$ cat src/rtl/ws2812b_frame_streamer_if.sv
// ---------------------------------------------------------------------------
// ws2812b_frame_streamer_if
//   Word handshake between the frame streamer and the WS2812B serializer.
//
//   bitstream_available : streamer -> serializer, bitstream holds a valid,
//                         not yet consumed GRB word
//   bitstream[23:0]     : streamer -> serializer, GRB word, bit 23 sent first
//   bitstream_read      : serializer -> streamer, one-cycle "word taken" pulse
//
//   master : streamer side
//   slave  : serializer side
// ---------------------------------------------------------------------------
interface ws2812b_frame_streamer_if;
  logic        bitstream_available;
  logic [23:0] bitstream;
  logic        bitstream_read;

  modport master (
    output bitstream_available,
    output bitstream,
    input  bitstream_read
  );

  modport slave (
    input  bitstream_available,
    input  bitstream,
    output bitstream_read
  );
endinterface

$ cat src/rtl/ws2812b_frame_streamer.sv
// ---------------------------------------------------------------------------
// ws2812b_frame_streamer
//   Frame store plus sequencer feeding the WS2812B serializer. Holds one
//   24-bit GRB word per LED and, on each accepted frame tick, streams all
//   words in LED order over the available/read handshake.
//
// Ports:
//   clk           : system clock
//   resetn        : synchronous active-low reset (frame memory not cleared)
//   wr_en_i       : write strobe, one word per cycle
//   wr_addr_i     : LED index to write; indices >= LEDCOUNT are ignored
//   wr_data_i     : GRB word ([23:16] G, [15:8] R, [7:0] B)
//   frame_tick_i  : one-cycle request to stream a frame
//   stream_if     : word handshake to the serializer (master side)
//   busy_o        : high from frame start until the last word is consumed
//   frame_done_o  : one-cycle pulse after the last word is consumed
//   overrun_o     : one-cycle pulse when a frame tick is dropped
//
// Optional build macro:
//   WS2812B_FRAME_STREAMER_DOUBLE_BUFFER_EN - two memory banks; writes go to
//   the back bank, streaming reads the front bank, banks swap on an accepted
//   frame tick. Without it a single bank is used and mid-frame writes may
//   show up in words not yet fetched.
// ---------------------------------------------------------------------------
module ws2812b_frame_streamer #(
  parameter int LEDCOUNT   = 36,
  parameter int ADDR_WIDTH = 6
) (
  input  logic                  clk,
  input  logic                  resetn,
  input  logic                  wr_en_i,
  input  logic [ADDR_WIDTH-1:0] wr_addr_i,
  input  logic [23:0]           wr_data_i,
  input  logic                  frame_tick_i,
  ws2812b_frame_streamer_if.master stream_if,
  output logic                  busy_o,
  output logic                  frame_done_o,
  output logic                  overrun_o
);

  typedef enum logic [1:0] {IDLE, FETCH, LOAD, PRESENT} state_e;

  // One extra bit so LEDCOUNT == 2**ADDR_WIDTH still compares correctly.
  localparam logic [ADDR_WIDTH:0]   LED_COUNT_W = (ADDR_WIDTH+1)'(LEDCOUNT);
  localparam logic [ADDR_WIDTH-1:0] LAST_IDX    = ADDR_WIDTH'(LEDCOUNT - 1);

  state_e                state_q, state_d;
  logic [ADDR_WIDTH-1:0] index_q, index_d;
  logic [23:0]           bitstream_q, bitstream_d;
  logic                  frame_done_q, frame_done_d;
  logic                  overrun_q, overrun_d;
  logic                  tick_accept;
  logic                  wr_ok;
  logic [23:0]           rd_data_q;

  assign wr_ok = wr_en_i && ({1'b0, wr_addr_i} < LED_COUNT_W);

  // -------------------------------------------------------------------------
  // Frame memory: registered read of the current index every cycle, so the
  // word read during FETCH is ready in LOAD. A same-edge write to the same
  // address is not seen by that read (old data returned).
  // -------------------------------------------------------------------------
`ifdef WS2812B_FRAME_STREAMER_DOUBLE_BUFFER_EN
  logic [23:0] mem_q [2][LEDCOUNT];
  logic        front_q, front_d;

  always_ff @(posedge clk) begin
    if (wr_ok) begin
      mem_q[~front_q][wr_addr_i] <= wr_data_i;
    end
    rd_data_q <= mem_q[front_q][index_q];
  end
`else
  logic [23:0] mem_q [LEDCOUNT];

  always_ff @(posedge clk) begin
    if (wr_ok) begin
      mem_q[wr_addr_i] <= wr_data_i;
    end
    rd_data_q <= mem_q[index_q];
  end
`endif

  // -------------------------------------------------------------------------
  // State register
  // -------------------------------------------------------------------------
  always_ff @(posedge clk) begin
    if (!resetn) begin
      state_q      <= IDLE;
      index_q      <= '0;
      bitstream_q  <= '0;
      frame_done_q <= 1'b0;
      overrun_q    <= 1'b0;
`ifdef WS2812B_FRAME_STREAMER_DOUBLE_BUFFER_EN
      front_q      <= 1'b0;
`endif
    end else begin
      state_q      <= state_d;
      index_q      <= index_d;
      bitstream_q  <= bitstream_d;
      frame_done_q <= frame_done_d;
      overrun_q    <= overrun_d;
`ifdef WS2812B_FRAME_STREAMER_DOUBLE_BUFFER_EN
      front_q      <= front_d;
`endif
    end
  end

  // -------------------------------------------------------------------------
  // Next-state logic
  // -------------------------------------------------------------------------
  always_comb begin
    state_d      = state_q;
    index_d      = index_q;
    bitstream_d  = bitstream_q;
    frame_done_d = 1'b0;
`ifdef WS2812B_FRAME_STREAMER_DOUBLE_BUFFER_EN
    front_d      = front_q;
`endif
    // The cycle frame_done is high still belongs to the finished frame, so a
    // tick landing there is treated as arriving while busy.
    tick_accept  = frame_tick_i && (state_q == IDLE) && !frame_done_q;
    overrun_d    = frame_tick_i && !tick_accept;

    case (state_q)
      IDLE: begin
        if (tick_accept) begin
          state_d = FETCH;
          index_d = '0;
`ifdef WS2812B_FRAME_STREAMER_DOUBLE_BUFFER_EN
          front_d = ~front_q;
`endif
        end
      end
      FETCH: begin
        state_d = LOAD;
      end
      LOAD: begin
        bitstream_d = rd_data_q;
        state_d     = PRESENT;
      end
      PRESENT: begin
        if (stream_if.bitstream_read) begin
          if (index_q == LAST_IDX) begin
            state_d      = IDLE;
            frame_done_d = 1'b1;
          end else begin
            index_d = index_q + ADDR_WIDTH'(1);
            state_d = FETCH;
          end
        end
      end
      default: begin
        state_d = IDLE;
      end
    endcase
  end

  // -------------------------------------------------------------------------
  // Outputs
  // -------------------------------------------------------------------------
  always_comb begin
    stream_if.bitstream_available = (state_q == PRESENT);
    stream_if.bitstream           = bitstream_q;
    busy_o                        = (state_q != IDLE);
    frame_done_o                  = frame_done_q;
    overrun_o                     = overrun_q;
  end

endmodule

$ cat src/flat_wrapper.sv
// flat-port wrapper written by rule: the top's interface ports become plain ports
module ws2812b_frame_streamer_flat 
#(
  parameter int LEDCOUNT   = 36,
  parameter int ADDR_WIDTH = 6
)
  (clk, resetn, wr_en_i, wr_addr_i, wr_data_i, frame_tick_i, busy_o, frame_done_o, overrun_o, stream_if_bitstream_available, stream_if_bitstream, stream_if_bitstream_read);
  ws2812b_frame_streamer_if stream_if_i ();
  input  logic clk;
  input  logic resetn;
  input  logic wr_en_i;
  input  logic [ADDR_WIDTH-1:0] wr_addr_i;
  input  logic [23:0] wr_data_i;
  input  logic frame_tick_i;
  output logic busy_o;
  output logic frame_done_o;
  output logic overrun_o;
  output wire logic [$bits(stream_if_i.bitstream_available)-1:0] stream_if_bitstream_available;
  output wire logic [$bits(stream_if_i.bitstream)-1:0] stream_if_bitstream;
  input wire logic [$bits(stream_if_i.bitstream_read)-1:0] stream_if_bitstream_read;
  assign stream_if_bitstream_available = stream_if_i.bitstream_available;
  assign stream_if_bitstream = stream_if_i.bitstream;
  assign stream_if_i.bitstream_read = stream_if_bitstream_read;
  ws2812b_frame_streamer #(.LEDCOUNT(LEDCOUNT), .ADDR_WIDTH(ADDR_WIDTH)) u_core (.clk(clk), .resetn(resetn), .wr_en_i(wr_en_i), .wr_addr_i(wr_addr_i), .wr_data_i(wr_data_i), .frame_tick_i(frame_tick_i), .stream_if(stream_if_i), .busy_o(busy_o), .frame_done_o(frame_done_o), .overrun_o(overrun_o));
endmodule
$ cat config.mk
export PLATFORM = asap7
export DESIGN_NAME = ws2812b_frame_streamer_flat
export DESIGN_NICKNAME = d
export VERILOG_FILES = /design/src/rtl/ws2812b_frame_streamer_if.sv /design/src/rtl/ws2812b_frame_streamer.sv /design/src/flat_wrapper.sv
export SDC_FILE = /design/constraint.sdc
export NUM_CORES = 1
export LEC_CHECK = 0
export ABC_AREA = 1
export BUFFER_PORTS_ARGS = -buffer_cell BUFx2_ASAP7_75t_R
export CAP_MARGIN = 20
export CORE_MARGIN = 1
export CORE_UTILIZATION = 35
export CORNER = WC
export CTS_CLUSTER_DIAMETER = 5
export DETAILED_ROUTE_END_ITERATION = 8
export MAX_ROUTING_LAYER = M5
export PLACE_DENSITY_LB_ADDON = 0.1
export REMOVE_ABC_BUFFERS = 1
export SLEW_MARGIN = 20
export SYNTH_ARGS = -nofsm -noshare
export SYNTH_HDL_FRONTEND = slang
export SYNTH_SLANG_ARGS = --single-unit
$ cat constraint.sdc
# times in ps, capacitances in fF
create_clock -name clk -period 510 [get_ports clk]
set_input_delay 102 -clock clk [delete_from_list [all_inputs] [get_ports clk]]
set_output_delay 102 -clock clk [all_outputs]
set_load 5 [all_outputs]
==> summary.md, run 1 <==
| Metric | Value |
|---|---|
| Multi-input logic area | `312 sq um` |
| # setup viols final | `0` |
| Register area share after synthesis | `42.3%` |
| Full die area | `1990 sq um` |
| Max_cap viols | `0` |
| Root buffer cell | `BUFx16f` |
| Minimum clock period | `498 ps` |
| WL/cell | `3.21 microns` |
| Tcrit/Tclk final | `97.7%` |
| Core Rows | `157` |
| Number of DRC markers in iteration 0 | `738` |
| Vias post-DR | `43000` |
| M4 wire len | `911 microns` |
| Final instance area | `740 sq um` |
| Slew @ Worst Pin | `228 ps` |
| First-pass GRT wire length | `25300 microns` |
| Netlist cell types | `32` |
| Via-per-instance ratio | `7.74` |
| DIE WIDTH | `44.6 microns` |
| Top cell type's share of synthesized area | `42.3%` |
| TritonCTS clock tree | `done` |
| WL M3 | `8370 microns` |
| Synth warnings | `1` |
| Reg clk slew, reported paths | `15 ps` |
| Clock skew | `16.2 ps` |
| RSZ-0062 raised after global routing | `false` |
| Initial cell density of the core | `35.2%` |
| CTS sink cnt | `922` |
| Clock Tree Buf Depth | `3` |
| Power Dens Cells | `9760 nW/um^2` |
| Required @ worst endpoint | `630 ps` |
| Largest net degree at the start of global routing | `49` |
| GPL Wtd Cong | `0.615` |
| # nets final | `5064` |
| Vias in the first global route | `37600` |
| Crit end category | `flip-flop` |
| I/O Pins | `63` |
| H-tree levels | `4` |
| Gr ovfl total | `0` |
| Max-slew headroom | `28.7%` |
| N_diodes | `0` |
| I/O Buffers | `62` |
| Syn-to-layout area delta | `16.5%` |
| DRT Wirelength | `17800 microns` |
| GRT Total Usage | `13.8%` |
| Fin util | `41.0%` |
| Fillers | `8624` |
| Fmax | `2010 MHz` |
| Top post-synthesis cells by area | `DFFHQNx1 (42%), AO21x1 (13%), NOR2x1 (11%)` |
| Outcome | `finished, final reports clean` |
| Placed cell areas | `644 sq um` |
| Synthesized cell area | `636 sq um` |
| DRT antenna net count | `0` |
| Final Max Slew Viols | `0` |
| Largest area contributor in the netlist | `DFFHQNx1` |
| DRT M2 WL | `8220 microns` |
| Core area | `1800 sq um` |
| Min-delay worst type | `in -> reg` |
| Share of layout cells above drive strength 1 | `19.1%` |
| FF+latch count, synth | `922` |
| Clock latency on the worst-skew pair | `154 ps` |
| Worst EP arrival | `618 ps` |
| DPL Wire Length | `11800 microns` |
| Avg Inst Size Synth | `0.128 sq um` |
| Kind of critical path | `reg -> reg` |
| DRC | `0` |
| Area occupied by registers | `269 sq um` |
| Final Hold Viols | `0` |
| Element type at the critical path start | `flip-flop` |
| Syn Inst Count | `4961` |
| Cts bufs inserted | `161` |
| LEAKAGE | `10100 nW` |
| Chip Height | `44.6 microns` |
| Max rail drop VDD | `5.85 mV` |
| CP Max Fanout | `42` |
| First-pass DRT Iterations | `4` |
## path summary, 6_finish.rpt
check,startpoint,endpoint,slack (ps),cells past startpoint
min reg2reg,u_core.mem_q[23][13],u_core.mem_q[23][13],97,2
min,stream_if_bitstream_read,u_core.state_q[1],22,4
max,u_core.index_q[1],u_core.rd_data_q[7],12,10
max reg2reg,u_core.index_q[1],u_core.rd_data_q[7],12,10
## Yosys cell counts, drive strengths merged
| master | n |
|---|---|
| AO21 | 931 |
| DFFHQN | 922 |
| NOR2 | 792 |
| BUF | 450 |
| INV | 387 |
| OAI21 | 340 |
| NAND2 | 305 |
| AOI21 | 203 |
| AND3 | 163 |
| OA21 | 153 |
| AND2 | 97 |
| AOI211 | 65 |
| OAI22 | 34 |
| NOR3 | 33 |
| OA211 | 26 |
| OR2 | 26 |
| NAND3 | 20 |
| AOI22 | 8 |
| AND4 | 5 |
| OR3 | 1 |
## logic make-up (layout without fill, tap and decap cells)
| group | count (synthesis) | in the layout | share of synthesized area, % |
|---|---|---|---|
| buf+inv | 837 | 1038 | 8.67 |
| simple gates | 1442 | 1442 | 20.6 |
| compound gates | 1760 | 1760 | 28.5 |
| flops | 922 | 922 | 42.3 |
## flip-flops by register name (all words and copies together), names as in the netlist
register / count
u_core.stream_if.bitstream: 24
u_core.overrun_o: 1
u_core.frame_done_o: 1
u_core.state_q: 2
u_core.mem_q: 864
u_core.rd_data_q: 24
u_core.index_q: 6
## per-stage QoR
| step | total power [mW] | cells | setup TNS [ps] | hold WS (ps) | worst slack, ps |
|---|---|---|---|---|---|
| after floorplan | 3.10 | 4511 | -222976 | 94.4 | -3121 |
| after global placement | 3.22 | 5247 | 0 | 96.2 | 6.18 |
| after detailed placement | 3.22 | 5247 | -2.67 | 96.3 | -2.67 |
| after CTS | 7.26 | 5550 | 0 | 0.261 | 1.60 |
| after global routing | 7.40 | 5555 | 0 | 11.6 | 0.876 |
| final | 7.23 | 5555 | 0 | 21.6 | 11.8 |
## per-layer routing
layer,GRT usage (%),vias up,part of all wire (%)
M1,-,16400,-
M2,27.0,24700,46
M3,20.8,1549,47
M4,1.99,283,5.1
M5,1.71,0,1.9
M6,-,0,0
M7,-,-,0
## placed cells by master (no fill, tap or decap), drive strengths merged
| master | instances |
|---|---|
| DFFHQN | 922 |
| CKINVDC | 6 |
| AOI22 | 8 |
| AND3 | 163 |
| NOR3 | 33 |
| OAI21 | 340 |
| NAND3 | 20 |
| OA21 | 153 |
| AND4 | 5 |
| AO21 | 931 |
| NOR2 | 792 |
| OR2 | 26 |
| INV | 426 |
| BUF | 606 |
| NAND2 | 305 |
| AOI211 | 65 |
| AOI21 | 203 |
| OR3 | 1 |
| AND2 | 97 |
| OAI22 | 34 |
| OA211 | 26 |
## power breakdown
part,internal [mW],total (mW),switching [mW]
clock network,3.08,4.05,0.966
logic,0.437,0.807,0.365
registers,2.17,2.37,0.197
## worst max-delay path, cell delays in order, from the launching register on
cell	delay [ps]
DFFHQNx3	116
INVx11	23
BUFx12f	36
BUFx12f	57
BUFx6f	30
AO21x1	35
OAI21x1	20
AOI21x1	20
NAND2x1	31
AOI21x1	24
OAI21x1	24
## final cells by class
| type | count | share of cell area [%] |
|---|---|---|
| multi-input combinational | 3202 | 42.1 |
| clock inverter | 45 | 0.839 |
| clock buffer | 251 | 11.9 |
| sequential | 922 | 36.3 |
| tap | 393 | 1.55 |
| timing repair buffer | 355 | 4.89 |
| inverter | 387 | 2.35 |
## timing repair
item	CTS	global route
gates cloned	0	1
hold endpoints to repair	14	0
setup buffers	2	4
setup endpoints to repair	1	18
pin swaps	0	2
resized for setup	1	13
hold buffers	5	0
(Power assumes the default switching activity.)
==> run 2: changes to the inputs <==
--- a/config.mk
+++ b/config.mk
@@ -10,3 +10,2 @@
 export CAP_MARGIN = 20
-export CORE_MARGIN = 1
 export CORE_UTILIZATION = 35
@@ -15,2 +14,3 @@
 export DETAILED_ROUTE_END_ITERATION = 8
+export GPL_TIMING_DRIVEN = 0
 export MAX_ROUTING_LAYER = M5
==> constraint.sdc (replaced) <==
# times in ps, capacitances in fF
create_clock -name clk -period 510 [get_ports clk]
set_input_delay 76.5 -clock clk [delete_from_list [all_inputs] [get_ports clk]]
set_output_delay 76.5 -clock clk [all_outputs]
set_load 5 [all_outputs]
==> summary.md, run 2 (synthesis gave the netlist of run 1 again) <==
| Metric | Value |
|---|---|
| Clock skew | `15.3 ps (was 16.2 ps)` |
| TritonCTS clock tree | `done (unchanged)` |
| Reg clk slew, reported paths | `15 ps (about the same)` |
| Chip Height | `44.6 microns (unchanged)` |
| CP Max Fanout | `5 (was 42)` |
| Core Rows | `157 (unchanged)` |
| Final Hold Viols | `0 (unchanged)` |
| First-pass DRT Iterations | `5 (was 4)` |
| Max FFs per register | `864 (unchanged)` |
| Min-delay worst type | `in -> reg (unchanged)` |
| Final Max Slew Viols | `0 (unchanged)` |
| Final instance area | `782 sq um (was 740 sq um)` |
| GPL Wtd Cong | `0.569 (was 0.615)` |
| DRT antenna net count | `0 (unchanged)` |
| Cts bufs inserted | `154 (was 161)` |
| Kind of critical path | `reg -> reg (unchanged)` |
| Crit end category | `flip-flop (unchanged)` |
| Vias post-DR | `43900 (was 43000)` |
| DRT Wirelength | `18100 microns (was 17800 microns)` |
| Max rail drop VDD | `6.77 mV (was 5.85 mV)` |
| DPL Wire Length | `12000 microns (was 11800 microns)` |
| Vias in the first global route | `38100 (was 37600)` |
| Number of DRC markers in iteration 0 | `749 (was 738)` |
| Worst EP arrival | `781 ps (was 618 ps)` |
| I/O Buffers | `62 (unchanged)` |
| # nets final | `5232 (was 5064)` |
| Clock Tree Buf Depth | `3 (unchanged)` |
| H-tree levels | `4 (unchanged)` |
| Share of layout cells above drive strength 1 | `21.8% (was 19.1%)` |
| CTS sink cnt | `922 (unchanged)` |
| Fmax | `1510 MHz (was 2010 MHz)` |
| Via-per-instance ratio | `7.68 (was 7.74)` |
| Finished Layout Cells | `5718 (was 5555)` |
| Power Dens Cells | `9090 nW/um^2 (was 9760 nW/um^2)` |
| Tcrit/Tclk final | `130% (was 97.7%)` |
| WL/cell | `3.17 microns (was 3.21 microns)` |
| Required @ worst endpoint | `628 ps (was 630 ps)` |
| I/O Pins | `63 (unchanged)` |
| Largest net degree at the start of global routing | `47 (was 49)` |
| WL M3 | `8480 microns (was 8370 microns)` |
| DIE WIDTH | `44.6 microns (unchanged)` |
| Fin util | `43.3% (was 41.0%)` |
| Syn-to-layout area delta | `23.0% (was 16.5%)` |
| DRC | `0 (unchanged)` |
| Placed cell areas | `671 sq um (was 644 sq um)` |
| First-pass GRT wire length | `25600 microns (was 25300 microns)` |
| Minimum clock period | `664 ps (was 498 ps)` |
| Clock latency on the worst-skew pair | `155 ps (was 154 ps)` |
| # setup viols final | `25 (was 0)` |
| GRT Total Usage | `14.0% (was 13.8%)` |
| Full die area | `1990 sq um (unchanged)` |
| Max-slew headroom | `24.0% (was 28.7%)` |
| Cell count after placement | `5313 (was 5247)` |
| Most frequent cells in the layout | `AO21x1 (931), DFFHQNx1 (916), NOR2x1 (782), INVx1 (370), OAI21x1 (340) (was AO21x1 (931), DFFHQNx1 (917), NOR2x1 (787), INVx1 (373), OAI21x1 (340))` |
| Failing checks | `negative setup slack` |
| M4 wire len | `1070 microns (was 911 microns)` |
| Element type at the critical path start | `flip-flop (unchanged)` |
| Outcome | `finished with violations (was finished, final reports clean)` |
| Slew @ Worst Pin | `243 ps (was 228 ps)` |
| Largest register by flop count | `u_core.mem_q (unchanged)` |
| DRT M2 WL | `8250 microns (was 8220 microns)` |
| N_diodes | `0 (unchanged)` |
| Setup WS post-layout | `-154 ps (was 11.8 ps)` |
| Commonest non-fill, non-tap cell in the layout | `AO21x1 (unchanged)` |
| Max_cap viols | `0 (unchanged)` |
| Gr ovfl total | `0 (unchanged)` |
| Core area | `1800 sq um (unchanged)` |
| RSZ-0062 raised after global routing | `true (was false)` |
| Root buffer cell | `BUFx16f (unchanged)` |
| LEAKAGE | `11800 nW (was 10100 nW)` |
| Initial cell density of the core | `35.2% (unchanged)` |
==> run 2: cell types whose count changed in the layout (fill, tap and decap cells not counted), moves of 14 or more <==
cell / before / now
BUFx4f: 28 / 147
BUFx12f: 3 / 70
BUFx10: 23 / 74
BUFx3: 67 / 31
BUFx2: 176 / 150
BUFx5: 26 / 1
BUFx6f: 102 / 79
BUFx12: 0 / 15
BUFx16f: 1 / 15
==> run 2: where the power goes <==
part	total [mW]	switching [mW]	internal (mW)
Sequential	2.37	0.193	2.17
Clock	3.92	0.958	2.96
Combinational	0.815	0.359	0.449
Total	7.10	1.51	5.58
==> run 2: metrics by stage <==
| step | setup slack [ps] | hold slack [ps] | total power [mW] | setup TNS, ps |
|---|---|---|---|---|
| after floorplan | -3121 | 77.0 | 3.10 | -204211 |
| after global placement | -5971 | 96.4 | 3.23 | -552861 |
| after detailed placement | -465 | 95.9 | 3.21 | -47751 |
| after CTS | -168 | 4.12 | 7.13 | -3683 |
| after global routing | -178 | 2.18 | 7.27 | -3939 |
| final | -154 | 12.7 | 7.10 | -3347 |
==> run 2: worst max-delay path, cell delays in order, from the launching register on <==
cell        delay [ps]
DFFHQNx3           120
BUFx12f             42
CKINVDCx16          14
BUFx24              32
BUFx24              33
NAND2x2             17
BUFx6f              29
BUFx12f             25
BUFx12f             24
BUFx12f             25
BUFx12f             25
BUFx12f             25
BUFx12f             26
BUFx12f             25
BUFx12f             25
OAI21x1             21
NOR3x1              26
OAI21x1             29
NAND3x1             23
OAI21x1             21
==> run 2: worst paths after layout <==
| kind | startpoint | end | slack [ps] | cells after the start |
|---|---|---|---|---|
| min | wr_data_i[5] | u_core.mem_q[16][5] | 13 | 3 |
| max | u_core.index_q[1] | u_core.rd_data_q[9] | -154 | 19 |
| min reg2reg | u_core.mem_q[23][4] | u_core.mem_q[23][4] | 98 | 2 |
| max reg2reg | u_core.index_q[1] | u_core.rd_data_q[9] | -154 | 19 |
==> run 2: per-layer routing <==
layer | up-vias | part of all wire (%) | track usage (%)
M7 | - | 0 | -
M5 | 0 | 1.7 | 1.61
M6 | 0 | 0 | -
M1 | 16800 | - | -
M4 | 266 | 5.9 | 1.92
M3 | 1696 | 47 | 21.0
M2 | 25200 | 46 | 27.7
==> run 2: area by class of cell <==
class / count / area [sq um]
fill: 8515 / 1020
multi-input combinational: 3202 / 312
sequential: 922 / 269
clock buffer: 237 / 84.5
timing repair buffer: 528 / 78.8
inverter: 387 / 18.2
tap: 393 / 11.5
clock inverter: 47 / 7.00
timing repair inverter: 2 / 0.233
==> run 2: what timing repair did <==
action | in CTS | in global routing
cloned | 14 | 1
hold endpoints to repair | 11 | 20
setup buffers | 73 | 16
gates resized for setup | 96 | 17
hold buffers | 7 | 5
endpoints found under the setup margin | 81 | 63
pin swaps | 65 | 36
==> run 3: changes to the inputs <==
CTS_BUF_LIST = BUFx8_ASAP7_75t_R   (was unset)
==> summary.md, run 3 (synthesis gave the netlist of run 1 again) <==
| Metric | Value |
|---|---|
| First-pass DRT Iterations | `4 (was 5)` |
| DIE WIDTH | `44.6 microns (unchanged)` |
| Max rail drop VDD | `2.47 mV (was 6.77 mV)` |
| Largest register by flop count | `u_core.mem_q (unchanged)` |
| Max_cap viols | `0 (unchanged)` |
| DRC | `0 (unchanged)` |
| Chip Height | `44.6 microns (unchanged)` |
| CTS sink cnt | `922 (unchanged)` |
| Fmax | `1500 MHz (was 1510 MHz)` |
| Vias post-DR | `44300 (was 43900)` |
| Crit end category | `flip-flop (unchanged)` |
| DPL Wire Length | `12000 microns (unchanged)` |
| Number of DRC markers in iteration 0 | `746 (was 749)` |
| # setup viols final | `27 (was 25)` |
| Fin util | `40.8% (was 43.3%)` |
| Largest net degree at the start of global routing | `47 (unchanged)` |
| LEAKAGE | `10700 nW (was 11800 nW)` |
| Core area | `1800 sq um (unchanged)` |
| Vias in the first global route | `38200 (was 38100)` |
| Grt M2 use | `27.8% (was 27.7%)` |
| Worst EP arrival | `807 ps (was 781 ps)` |
| Core Rows | `157 (unchanged)` |
| Required @ worst endpoint | `649 ps (was 628 ps)` |
| Setup WS post-layout | `-158 ps (was -154 ps)` |
| GPL Wtd Cong | `0.569 (unchanged)` |
| Gr ovfl total | `0 (unchanged)` |
| Setup TNS | `-3403 ps (was -3347 ps)` |
| Element type at the critical path start | `flip-flop (unchanged)` |
| Reg clk slew, reported paths | `21 ps (was 15 ps)` |
| Initial cell density of the core | `35.2% (unchanged)` |
| Kind of critical path | `reg -> reg (unchanged)` |
| Max-slew headroom | `23.4% (was 24.0%)` |
| H-tree levels | `4 (unchanged)` |
| GRT busiest layer | `M2 (unchanged)` |
| Outcome | `finished with violations (unchanged)` |
| DP Worst Slack | `-465 ps (unchanged)` |
| Clock skew | `11.3 ps (was 15.3 ps)` |
| RSZ-0062 raised after global routing | `true (unchanged)` |
| Via-per-instance ratio | `7.69 (was 7.68)` |
| Clock Tree Buf Depth | `3 (unchanged)` |
| GRT Total Usage | `13.9% (was 14.0%)` |
| I/O Buffers | `62 (unchanged)` |
| Final instance area | `735 sq um (was 782 sq um)` |
| N_diodes | `0 (unchanged)` |
| Max FFs per register | `864 (unchanged)` |
| Min-delay worst type | `in -> reg (unchanged)` |
| WL/cell | `3.15 microns (was 3.17 microns)` |
| DRT antenna net count | `0 (unchanged)` |
| DRT Wirelength | `18200 microns (was 18100 microns)` |
| # nets final | `5274 (was 5232)` |
| Failing checks | `negative setup slack (unchanged)` |
| Clock latency on the worst-skew pair | `156 ps (was 155 ps)` |
| TritonCTS clock tree | `done (unchanged)` |
| Tcrit/Tclk final | `131% (was 130%)` |
| Commonest non-fill, non-tap cell in the layout | `AO21x1 (unchanged)` |
| Share of layout cells above drive strength 1 | `22.1% (was 21.8%)` |
| Final Max Slew Viols | `0 (unchanged)` |
| Placed cell areas | `671 sq um (unchanged)` |
| CP Max Fanout | `11 (was 5)` |
| I/O Pins | `63 (unchanged)` |
| M3 track demand over resource | `20.9% (was 21.0%)` |
| Routing usage on M4 | `1.92% (about the same)` |
| Root buffer cell | `BUFx8 (was BUFx16f)` |
| Cts bufs inserted | `160 (was 154)` |
| Minimum clock period | `668 ps (was 664 ps)` |
| Power Dens Cells | `6760 nW/um^2 (was 9090 nW/um^2)` |
| Full die area | `1990 sq um (unchanged)` |
| Fillers | `8796 (was 8515)` |
| First-pass GRT wire length | `25600 microns (about the same)` |
| Syn-to-layout area delta | `15.7% (was 23.0%)` |
| Final Hold Viols | `0 (unchanged)` |
| Slew @ Worst Pin | `245 ps (was 243 ps)` |
| Most frequent cells in the layout | `AO21x1 (931), DFFHQNx1 (917), NOR2x1 (784), INVx1 (393), OAI21x1 (340) (was AO21x1 (931), DFFHQNx1 (916), NOR2x1 (782), INVx1 (370), OAI21x1 (340))` |
-- run 3: worst paths after layout --
path                                          start  cells after the start                   end  slack, ps
worst max-delay path              u_core.index_q[0]                     16  u_core.rd_data_q[12]       -158
worst min-delay path                   wr_addr_i[3]                      4  u_core.mem_q[30][13]         19
worst max register to register    u_core.index_q[0]                     16  u_core.rd_data_q[12]       -158
worst min register to register  u_core.mem_q[31][6]                      2   u_core.mem_q[31][6]         97
-- run 3: through the flow --
step	instances	total power [mW]	hold WS, ps
2_1_floorplan	4511	3.10	77.0
3_3_place_gp	4966	3.23	96.4
3_5_place_dp	5313	3.21	95.9
4_1_cts	5716	4.98	5.09
5_1_grt	5766	5.13	0.699
6_report	5766	4.97	19.2
-- run 3: area by class of cell --
| class | instances | area [sq um] | share of cell area, % |
|---|---|---|---|
| Clock buffer | 195 | 34.1 | 4.64 |
| Clock inverter | 101 | 6.74 | 0.916 |
| Inverter | 387 | 18.3 | 2.49 |
| Multi-Input combinational cell | 3202 | 312 | 42.5 |
| Sequential cell | 922 | 269 | 36.6 |
| Tap cell | 393 | 11.5 | 1.56 |
| Timing Repair Buffer | 564 | 83.1 | 11.3 |
| Timing Repair inverter | 2 | 0.233 | 0.0317 |
-- run 3: report_power, final --
part / total, mW / internal (mW) / switching, mW
clock: 1.79 / 1.06 / 0.735
combinational: 0.816 / 0.449 / 0.360
sequential: 2.36 / 2.16 / 0.192
-- run 3: repair_timing --
| action | 4_1_cts | 5_1_grt |
|---|---|---|
| gates cloned | 13 | 1 |
| hold buffers | 9 | 10 |
| setup buffers | 86 | 34 |
| hold endpoints to repair | 13 | 54 |
| pin swaps | 81 | 61 |
| setup endpoints to repair | 61 | 43 |
| resized for setup | 131 | 16 |
-- run 3: routing by layer --
| layer | vias to the layer above | wire length, microns |
|---|---|---|
| M1 | 16900 | - |
| M2 | 25400 | 8330 |
| M3 | 1766 | 8480 |
| M4 | 265 | 1060 |
| M5 | 0 | 291 |
| M6 | 0 | 0 |
| M7 | - | 0 |
-- run 3: critical path, stage by stage (launching register included) --
cell and delay (ps):
DFFHQNx3 114, BUFx12f 37, BUFx12f 27, BUFx12f 28, BUFx12f 29, CKINVDCx16 13, BUFx24 33, BUFx24 36
NOR2x2 27, BUFx12f 41, BUFx10 41, BUFx12f 34, AO21x1 37, AOI211x1 30, NOR2x1 30, NOR2x2 29
OAI21x1 26
